[src/rtl/gray_pkg.sv]
// Shared Gray/binary conversion helpers and end-of-range mode encodings
// for the Gray-code counter family.
package gray_pkg;

  // Widest counter the helper functions cover; callers zero-extend into it.
  localparam int MAX_W = 32;

  localparam logic MODE_WRAP = 1'b0;
  localparam logic MODE_SAT  = 1'b1;

  function automatic logic [MAX_W-1:0] bin2gray(input logic [MAX_W-1:0] b);
    return b ^ (b >> 1);
  endfunction

  // Zero-extended upper bits leave the prefix XOR unchanged, so one
  // fixed-width routine serves every counter width up to MAX_W.
  function automatic logic [MAX_W-1:0] gray2bin(input logic [MAX_W-1:0] g);
    logic [MAX_W-1:0] b;
    b[MAX_W-1] = g[MAX_W-1];
    for (int i = MAX_W - 2; i >= 0; i--) begin
      b[i] = b[i+1] ^ g[i];
    end
    return b;
  endfunction

endpackage

[src/rtl/gray2bin_conv.sv]
// Combinational Gray-to-binary converter (prefix XOR from the MSB down).
module gray2bin_conv
  import gray_pkg::*;
#(
  parameter int WIDTH = 4
) (
  input  logic [WIDTH-1:0] gray_i,
  output logic [WIDTH-1:0] bin_o
);

  logic [MAX_W-1:0] gray_ext;
  logic [MAX_W-1:0] bin_ext;

  always_comb begin
    gray_ext = MAX_W'(gray_i);
    bin_ext  = gray2bin(gray_ext);
    bin_o    = bin_ext[WIDTH-1:0];
  end

endmodule

[src/rtl/gray_counter_n.sv]
// Parametrised Gray-code counter: up/down, enable, parallel Gray load,
// wrap or saturate at the range ends, registered terminal-count flag.
module gray_counter_n
  import gray_pkg::*;
#(
  parameter int WIDTH = 4,
  parameter bit SAT   = 1'b0
) (
  input  logic             clk,
  input  logic             preset,
  input  logic             en,
  input  logic             up,
  input  logic             load,
  input  logic [WIDTH-1:0] load_gray,
  output logic [WIDTH-1:0] gray,
  output logic [WIDTH-1:0] bin,
  output logic             tc
);

  localparam logic [WIDTH-1:0] CNT_MAX = '1;
  localparam logic [WIDTH-1:0] CNT_MIN = '0;

  logic [WIDTH-1:0] cnt_q, cnt_d;
  logic [WIDTH-1:0] gray_q, gray_d;
  logic             tc_q, tc_d;
  logic [WIDTH-1:0] load_bin;
  logic             at_end;
  logic [MAX_W-1:0] gray_ext;

  gray2bin_conv #(.WIDTH(WIDTH)) u_load_conv (
    .gray_i (load_gray),
    .bin_o  (load_bin)
  );

  always_comb begin
    cnt_d  = cnt_q;
    tc_d   = 1'b0;
    at_end = up ? (cnt_q == CNT_MAX) : (cnt_q == CNT_MIN);

    if (load) begin
      cnt_d = load_bin;
    end else if (en) begin
      if (at_end) begin
        tc_d = 1'b1;
        if (SAT == MODE_SAT) begin
          cnt_d = cnt_q;
        end else begin
          cnt_d = up ? CNT_MIN : CNT_MAX;
        end
      end else begin
        cnt_d = up ? (cnt_q + 1'b1) : (cnt_q - 1'b1);
      end
    end

    // Gray is encoded from the next binary state so the port is a flop.
    gray_ext = bin2gray(MAX_W'(cnt_d));
    gray_d   = gray_ext[WIDTH-1:0];
  end

  always_ff @(negedge clk or posedge preset) begin
    if (preset) begin
      cnt_q  <= '0;
      gray_q <= '0;
      tc_q   <= 1'b0;
    end else begin
      cnt_q  <= cnt_d;
      gray_q <= gray_d;
      tc_q   <= tc_d;
    end
  end

  assign gray = gray_q;
  assign bin  = cnt_q;
  assign tc   = tc_q;

endmodule

[config.mk]
export PLATFORM = asap7
export DESIGN_NAME = gray_counter_n
export DESIGN_NICKNAME = d
export VERILOG_FILES = /design/src/rtl/gray_pkg.sv /design/src/rtl/gray2bin_conv.sv /design/src/rtl/gray_counter_n.sv
export SDC_FILE = /design/constraint.sdc
export NUM_CORES = 1
export LEC_CHECK = 0
export ABC_AREA = 1
export ABC_CLOCK_PERIOD_IN_PS = 350
export CORE_MARGIN = 0.5
export CORE_UTILIZATION = 40
export CORNER = TC
export DETAILED_ROUTE_END_ITERATION = 16
export DONT_BUFFER_PORTS = 1
export GPL_TIMING_DRIVEN = 0
export PLACE_DENSITY = 0.66
export SYNTH_ARGS = -nofsm -noshare
export SYNTH_HDL_FRONTEND = slang
export SYNTH_HIERARCHICAL = 1
export SYNTH_MINIMUM_KEEP_SIZE = 0
export SYNTH_SLANG_ARGS = --single-unit
[constraint.sdc]
# times in ps, capacitances in fF
create_clock -name clk -period 350 [get_ports clk]
set_input_delay 70 -clock clk [delete_from_list [all_inputs] [get_ports clk]]
set_output_delay 70 -clock clk [all_outputs]
set_load 2 [all_outputs]
# Word level (Yosys, flattened, before mapping)

Index checks and enable logic that the tools add are counted.
Widths: inputs -> output; s select.

Output and inout port bits: 9
Flip-flop bits (word level): 9
Input bits: 9

Eq/ne operators: 1
Reduce and logical (&&, ||, !) cells: 1
Multiplexer cells: 9
Add/subtract/negate cells: 2
Bitwise gates (word level): 4

Operators with widths:

| operator            | count |
|---|---|
| $mux 4              | 5 |
| $add 4x1->4 const B | 1 |
| $eq 4x4->1 const B  | 1 |
| $logic_not 4->1     | 1 |
| $mux 1              | 4 |
| $sub 4x1->4 const B | 1 |
| $xor 4x3->4         | 1 |
| $xor 1x1->1         | 3 |

# Logic depth before layout (Yosys ltp)

Gate-level depths: netlist (run 1).

Word-level depth: 6
Depth in mapped cells: 9
Mapped depth without buffers: 9

# Cells and area by module

Netlist (run 1), hierarchy kept.

By module, submodules not included:

| module         | times used | seq. area each (µm²) | cells an instance | area each (µm²) |
|---|---|---|---|---|
| gray_counter_n | 1          | 3.033                | 69                | 8.850 |
| gray2bin_conv  | 1          | 0.000                | 14                | 1.429 |

==> metrics, run 1 <==
unrepaired setup endpoints after global routing=true; fraction of layout instances using a drive strength above 1=0.2963; drt total wl=144 µm; Crit. End Element=output port; Finished Core Util=0.5460; maximum vdd drop=approximately 0.0030 V; required time of the critical path=280 ps; CP startpoint kind=register; worst slew pin tran=64.82 ps; Synth cell types=26; Synth async-reset ratio=1.000; CP max FO=3; Post-Layout Cell Count=approximately 140; P_leak=between 0.008 and 0.009 µW; clock power share=0.253; register area=between 3 and 4 µm²; die width=slightly above 6 µm; Hold Startpoint=bin[0]; Routed Antenna Nets=0; Ports=18; post-synthesis compound-gate area fraction=0.1986; commonest non-fill, non-tap cell in the layout=INVx1; R2R Setup Slk=69 ps; final net count=120; clock sink count=8; endpoints failing setup=13; final slew viol count=0; H-tree Lvls=1; detailed placement HPWL=122.5 µm; antenna cells=0; P_int=approximately 65 µW; Comb pwr share=0.462; Core ar.=approximately 24 µm²; Clock Latency Late Sink=50 ps; via count=683; Worst Path Arrival=approximately 330 ps; #FFs+latches synth=8; most frequent cells in the layout=INVx1, NOR2x1, BUFx3; DR pass1 iterations=2; Worst R2R Start=bin[0]; endpoints failing hold=0; CTS Buf Count=3; Final Power=112.8 µW; CTS root buffer=BUFx2; post-synth top area cell=DFFASRHQNx1; starting density of the core=0.4211; top cells by area, synth=DFFASRHQNx1, OAI21x1, NOR2x1; die height=6.069 µm; Sum Neg Setup Slack=-355.6 ps; vias in the first global route=between 700 and 800; fraction of the mapped netlist area in adder cells=0.01986; Ys Warns=33; simple-gate share of the synthesized area=0.2496; Worst Path Class, Setup=register to output port; CTS tree=built; first-pass GRT wire length=256 µm; pwr dens=between 8000 and 9000 mW/mm²; dominant synthesized flop cell=DFFASRHQNx1; largest net degree at the start of global routing=9; worst hold endpoint=tc; port bufs=0; GP Congestion=between 0.4 and 0.5; die area=36.83 µm²; failing checks=negative setup slack; Filler cells=143; hold path cells=3; Avg Cell Area, Syn=around 0.12 µm²; average wire per standard cell=1.000 µm; Worst Clk Skew=~3.9 ps; DRT iter0 DRCs=3; Slew headroom=0.7974; Mapped Cells=between 80 and 90; Syn Std Cell Area=roughly 10 µm²; R2R cell count=9; XOR/XNOR Fraction of Synth Area=0.09787; Worst R2R End=gray[2]; DRC=0; Max Buffers Root-to-Sink=2; Via density=4.743; placed insts=126; outcome=finished, violations left; post-synth top area share=0.2950; area of the multi-input gates=~5.8 µm²; GR Overflow Total=0; row cnt=18; setup ws final=-53.51 ps; clock-pin slew on the worst setup and hold paths=a little over 9 ps; All-Layer GR Usage=0.05650; Max Cap Violations=0; sequential-to-total area share from yosys stat=0.2950; Worst Hold Slack=about 110 ps; P_sw=47.53 µW; Layout area overhead=29.64%; Hold/Removal Path Class=register to register; sequential share of power=0.285; sw frac=0.4212; main combinational cell family by area after synthesis=simple AND/OR/NAND/NOR gates
==> metal layers <==
layer | wire [µm] | track usage | up-vias | share of wire
M7 | 0 | 0 | - | 0
M6 | 0 | 0 | 0 | 0
M5 | 7 | 0.02219 | 0 | 0.049
M4 | 14 | 0.03593 | 14 | 0.097
M3 | 74 | 0.1165 | 32 | 0.51
M2 | 48 | 0.1033 | 350 | 0.33
M1 | - | - | 287 | -
==> power groups by stage <==
stage	sequential, µW	clock (µW)	combinational (µW)
after global routing	32.3	31.5	54.7
after floorplan	33.6	5.84	42.6
final	32.1	28.6	52.1
after global placement	33.9	5.84	45.3
after CTS	32.2	28.9	52.5
after detailed placement	34.0	5.84	45.4
==> cells by family (layout without fill, tap and decap cells) <==
group                      count (synthesis)  in the layout
buffers and inverters                     25             43
and+or+nand+nor                           24             24
AOI/OAI and AO/OA                         18             18
DFF                                        8              8
xor gates and xnor gates                   6              6
adders and majority gates                  1              1
other                                      1              8
==> critical path: stages, from the launching register on <==
cell and delay (ps):
DFFASRHQNx1 65, INVx2 21, BUFx3 23
==> state kept, by name, indices dropped and copies added (netlist names) <==
| signal | flops |
|---|---|
| tc | 1 |
| bin | 4 |
| gray | 3 |
==> through the flow <==
| stage | setup slack (ps) | area, µm² |
|---|---|---|
| finish | -53.51 | 13.33 |
| global route | -60.15 | 13.33 |
| CTS | -54.24 | 13.24 |
| detailed placement | -90.90 | 12.07 |
| global placement | -88.84 | 12.07 |
| floorplan | -76.36 | 11.02 |
==> Yosys cell counts (2+ instances only) <==
cell	number
XOR2x2	2
AND2x2	3
NAND2x2	2
NAND2x1	4
XOR2x1	2
NAND3x1	3
INVx1	16
NOR2x1	9
OAI21x1	7
DFFASRHQNx1	8
AOI21x1	6
AO21x1	3
INVx2	4
BUFx2	2
==> worst max path at each step <==
stage	start	endpoint	slack, ps	depth (start not counted)
floorplan	up	gray[2]	-76	8
global placement	up	gray[2]	-89	8
detailed placement	up	gray[2]	-91	8
CTS	bin[3]	gray[3]	-54	2
global route	bin[3]	gray[3]	-60	2
finish	bin[3]	gray[3]	-54	2
==> cell type report <==
class,count,area share
timing repair buffer,8,0.05252
clock buffer,3,0.01641
sequential,8,0.2276
clock inverter,8,0.02626
inverter,20,0.1028
buffer,4,0.03392
tap,36,0.07877
multi-input combinational,49,0.4354
tie,8,0.02626
==> what timing repair did <==
action                                  in CTS  in global routing
gates resized for setup                      2                  0
endpoints found under the hold margin        0                  0
endpoints found under the setup margin      13                 13
pin swaps                                    9                 10
hold buffers                                 0                  0
setup buffers                                7                  1
Power figures use the tool's default switching activity.
==> run 2: changes to the inputs <==
- RECOVER_POWER: default -> 100
==> metrics, run 2 (synthesis gave the netlist of run 1 again) <==
P_leak=around 0.008 µW; Core ar.=between 20 and 25 µm²; CTS root buffer=BUFx2; Max Cap Violations=0; Final Power=approximately 110 µW; setup ws final=-53.51 ps; DRC=0; fraction of layout instances using a drive strength above 1=0.2963; clock sink count=8; fin area=about 13 µm²; Slew headroom=0.7974; unrepaired setup endpoints after global routing=true; GR Overflow Total=0; Layout area overhead=29.50%; via count=683; Via density=~4.7; Ports=18; Post-Layout Cell Count=144; All-Layer GR Usage=0.05650; max FFs per register=4; die area=about 37 µm²; clock-pin slew on the worst setup and hold paths=9 ps; maximum vdd drop=0.003036 V; die height=6.069 µm; DR pass1 iterations=2; GP Congestion=~0.47; endpoints failing setup=13; Routed Antenna Nets=0; Placed Area=~12 µm²; Clock Latency Late Sink=about 50 ps; Worst Clk Skew=3.870 ps; vias in the first global route=741; CTS Buf Count=3; CTS tree=built; Worst Path Arrival=around 330 ps; most frequent cells in the layout=INVx1, NOR2x1, BUFx3, DFFASRHQNx1, TIEHIx1; final slew viol count=0; detailed placement HPWL=122.5 µm; routed wire length on M3=~74 µm; row cnt=18; M2 WL=about 48 µm; worst slew pin tran=around 65 ps; commonest non-fill, non-tap cell in the layout=INVx1; routed wl M4=14 µm; H-tree Lvls=1; Hold/Removal Path Class=register to register; Worst Path Class, Setup=register to output port; CP startpoint kind=register; failing checks=negative setup slack; CP max FO=3; outcome=finished, violations left; required time of the critical path=~280 ps; drt total wl=between 100 and 150 µm; final net count=120; placed insts=about 130; average wire per standard cell=1.000 µm; DRT iter0 DRCs=3; Max Buffers Root-to-Sink=2; Crit. End Element=output port; port bufs=0; endpoints failing hold=0; pwr dens=~8500 mW/mm²; die width=between 6 and 7 µm; first-pass GRT wire length=roughly 260 µm; largest net degree at the start of global routing=9; antenna cells=0; starting density of the core=0.4211
[run 2: area by class of cell]
class / count / area, µm²
Clock buffer: 3 / 0.2187
Fill cell: 144 / 11.10
Sequential cell: 8 / 3.033
Timing Repair Buffer: 8 / 0.6853
Clock inverter: 8 / 0.3499
Tap cell: 36 / 1.050
Multi-Input combinational cell: 49 / 5.803
Inverter: 20 / 1.371
Tie cell: 8 / 0.3499
Buffer: 4 / 0.4520
[run 2: power breakdown]
group | switching (µW) | internal, µW
registers | 2.35 | 29.8
logic | 29.3 | 22.8
clock network | 15.9 | 12.7
total | 47.5 | 65.2
[run 2: stage by stage]
| stage | setup TNS, ps | util | worst slack (ps) | hold WS, ps |
|---|---|---|---|---|
| final | -355.5 | 0.5454 | -53.51 | 106.6 |
| after floorplan | -338.7 | - | -76.36 | 97.50 |
| after detailed placement | -421.8 | 0.4946 | -90.90 | 103.2 |
| after global placement | -414.2 | 0.4946 | -88.84 | 103.3 |
| after global routing | -430.3 | 0.5454 | -60.15 | 111.9 |
| after CTS | -367.2 | 0.5424 | -54.24 | 108.0 |
[run 2: final timing paths]
path,slack (ps),depth (start not counted),startpoint,to
hold reg to reg,107,3,bin[0],tc
setup reg to reg,69,9,bin[0],gray[2]
min in group asynchronous,192,1,preset,bin[0]
max in group asynchronous,141,1,preset,bin[1]
hold / removal,107,3,bin[0],tc
setup / recovery,-54,2,bin[3],gray[3]
[run 2: what timing repair did]
item | in CTS | in global routing
endpoints found under the setup margin | 13 | 13
pin swaps | 9 | 10
hold buffers | 0 | 0
setup buffers | 7 | 1
hold endpoints to repair | 0 | 0
resized for setup | 2 | 0
[run 2: layer usage]
metal / vias up / GRT usage / part of all wire
M2: 350 / 0.1033 / 0.33
M7: - / 0 / 0
M4: 14 / 0.03593 / 0.097
M1: 287 / - / -
M5: 0 / 0.02219 / 0.049
M3: 32 / 0.1165 / 0.51
M6: 0 / 0 / 0
[run 2: worst max-delay path, stage by stage (launching register included)]
cell and delay (ps):
DFFASRHQNx1 65, INVx2 21, BUFx3 23
==> run 3: changes to the inputs <==
- ABC_AREA: 1 -> default
- CORE_AREA: default -> 0.5 0.5 4.6 4.8
- CORE_MARGIN: 0.5 -> default
- CORE_UTILIZATION: 40 -> default
- DIE_AREA: default -> 0 0 5.1 5.3
- PLACE_DENSITY: 0.66 -> 0.75
- SLEW_MARGIN: default -> 20
==> metrics, run 3 <==
fraction of layout instances using a drive strength above 1=0.3947; Syn Std Cell Area=between 7 and 8 µm²; die width=just over 5 µm; worst slew pin tran=roughly 65 ps; Worst Hold Slack=around 100 ps; Worst Path Arrival=about 330 ps; row cnt=15; average wire per standard cell=approximately 1.1 µm; Routed Antenna Nets=0; Hold Startpoint=bin[3]; #FFs+latches synth=8; Max Cap Violations=0; detailed placement HPWL=a little under 90 µm; DRC=0; CTS root buffer=BUFx2; synth cell count leaders=DFFASRHQNx1, INVx1, INVx3, XNOR2x1; Hold/Removal Path Class=register to register; CTS Buf Count=3; Avg Cell Area, Syn=roughly 0.14 µm²; GP Congestion=0.5034; DR pass1 iterations=1; failing checks=negative setup slack; Crit. End Element=output port; Finished Core Util=0.6151; endpoints failing setup=13; final net count=88; post-synth top area cell=DFFASRHQNx1; DRT iter0 DRCs=0; Core ar.=approximately 16 µm²; Synth cell types=23; commonest non-fill, non-tap cell in the layout=INVx1; antenna cells=0; outcome=finished, violations left; P_leak=about 0.0065 µW; hold path cells=3; starting density of the core=0.4827; dominant synthesized flop cell=DFFASRHQNx1; Max Buffers Root-to-Sink=2; CTS tree=built; die area=~27 µm²; Worst Path Class, Setup=register to output port; Via density=~4.7; Placed Area=~9 µm²; Layout area overhead=27.44%; drt total wl=117 µm; Worst Clk Skew=between 3 and 4 ps; R2R Setup Slk=a little over 70 ps; Worst R2R Start=bin[1]; most frequent cell after synthesis=DFFASRHQNx1; Post-CTS Hold Buffers=0; Ys Warns=33; maximum vdd drop=0.003126 V; endpoints failing hold=0; worst hold endpoint=tc; clock sink count=8; final slew viol count=0; CP max FO=6; via count=~500; vias in the first global route=500; clock-pin slew on the worst setup and hold paths=roughly 9.9 ps; All-Layer GR Usage=0.06217; Synth async-reset ratio=1.000; M2 WL=approximately 32 µm; Clock Latency Late Sink=between 40 and 50 ps; pwr dens=11260 mW/mm²; die height=roughly 5.3 µm; port bufs=0; GR Overflow Total=0; R2R cell count=7; required time of the critical path=280 ps; post-synth top area share=0.3831; fin area=slightly above 10 µm²; max FFs per register=4; largest net degree at the start of global routing=9; H-tree Lvls=1; most frequent cells in the layout=INVx1, DFFASRHQNx1, TIEHIx1; sequential-to-total area share from yosys stat=0.3831; CP startpoint kind=register; Slew headroom=0.7963; routed wire length on M3=~60 µm; setup ws final=-53.92 ps; Ports=18; Mapped Cells=55; unrepaired setup endpoints after global routing=true; top cells by area, synth=DFFASRHQNx1, XNOR2x1, XOR2x1; Worst R2R End=gray[1]; routed wl M4=between 15 and 20 µm; Post-Place Worst Slack=-86.38 ps; first-pass GRT wire length=approximately 190 µm
## run 3: area by class of cell
type                            instances  area, µm²
Fill cell                              86      6.313
Sequential cell                         8      3.033
Clock buffer                            3     0.2187
Multi-Input combinational cell         30      3.762
Tie cell                                8     0.3499
Inverter                               12     0.8019
Tap cell                               30     0.8748
Clock inverter                          8     0.3499
Buffer                                  2     0.2187
Timing Repair Buffer                    5     0.4811
## run 3: worst max-delay path, stage by stage, from the launching register on
cell         delay [ps]
DFFASRHQNx1          66
INVx3                22
BUFx6f               21
## run 3: logic make-up after synthesis
| kind of cell | count (synthesis) | share of synthesized area |
|---|---|---|
| XOR/XNOR | 10 | 0.2136 |
| other | 1 | 0.005525 |
| adder cells (fa/ha/maj) | 1 | 0.02578 |
| buffers and inverters | 16 | 0.1271 |
| flip-flops | 8 | 0.3831 |
| AND/OR/NAND/NOR | 12 | 0.1565 |
| AO/OA/AOI/OAI | 7 | 0.08840 |
## run 3: how the worst max path moves through the flow
stage,from,end
floorplan,up,gray[0]
global placement,up,gray[0]
detailed placement,up,gray[0]
CTS,bin[3],gray[3]
global route,bin[3],gray[3]
finish,bin[3],gray[3]
## run 3: repair_timing
action                                 4_1_cts  5_1_grt
gates resized for setup                      4        1
pin swaps                                    4        1
setup endpoints to repair                   13       13
setup buffers                                2        3
endpoints found under the hold margin        0        0
## run 3: metal layers
metal	vias to the layer above	GRT usage
M4	14	0.04779
M2	262	0.08878
M1	192	-
M3	32	0.1273
M6	0	0
M5	2	0.04160
M7	-	0
## run 3: through the flow
step	TNS [ps]	total power, µW	cells
finish	-350.5	113.6	106
global placement	-377.0	86.96	92
CTS	-323.7	112.8	103
global route	-399.6	118.7	106
detailed placement	-388.4	87.15	92
floorplan	-326.3	84.30	62
## run 3: power breakdown
part	total [µW]	switching (µW)	internal, µW	leakage (µW)
logic	47.7	23.6	24.1	0.00466
clock network	28.4	15.7	12.7	0.000409
registers	37.5	3.78	33.7	0.00139
total	114	43.1	70.5	0.00646
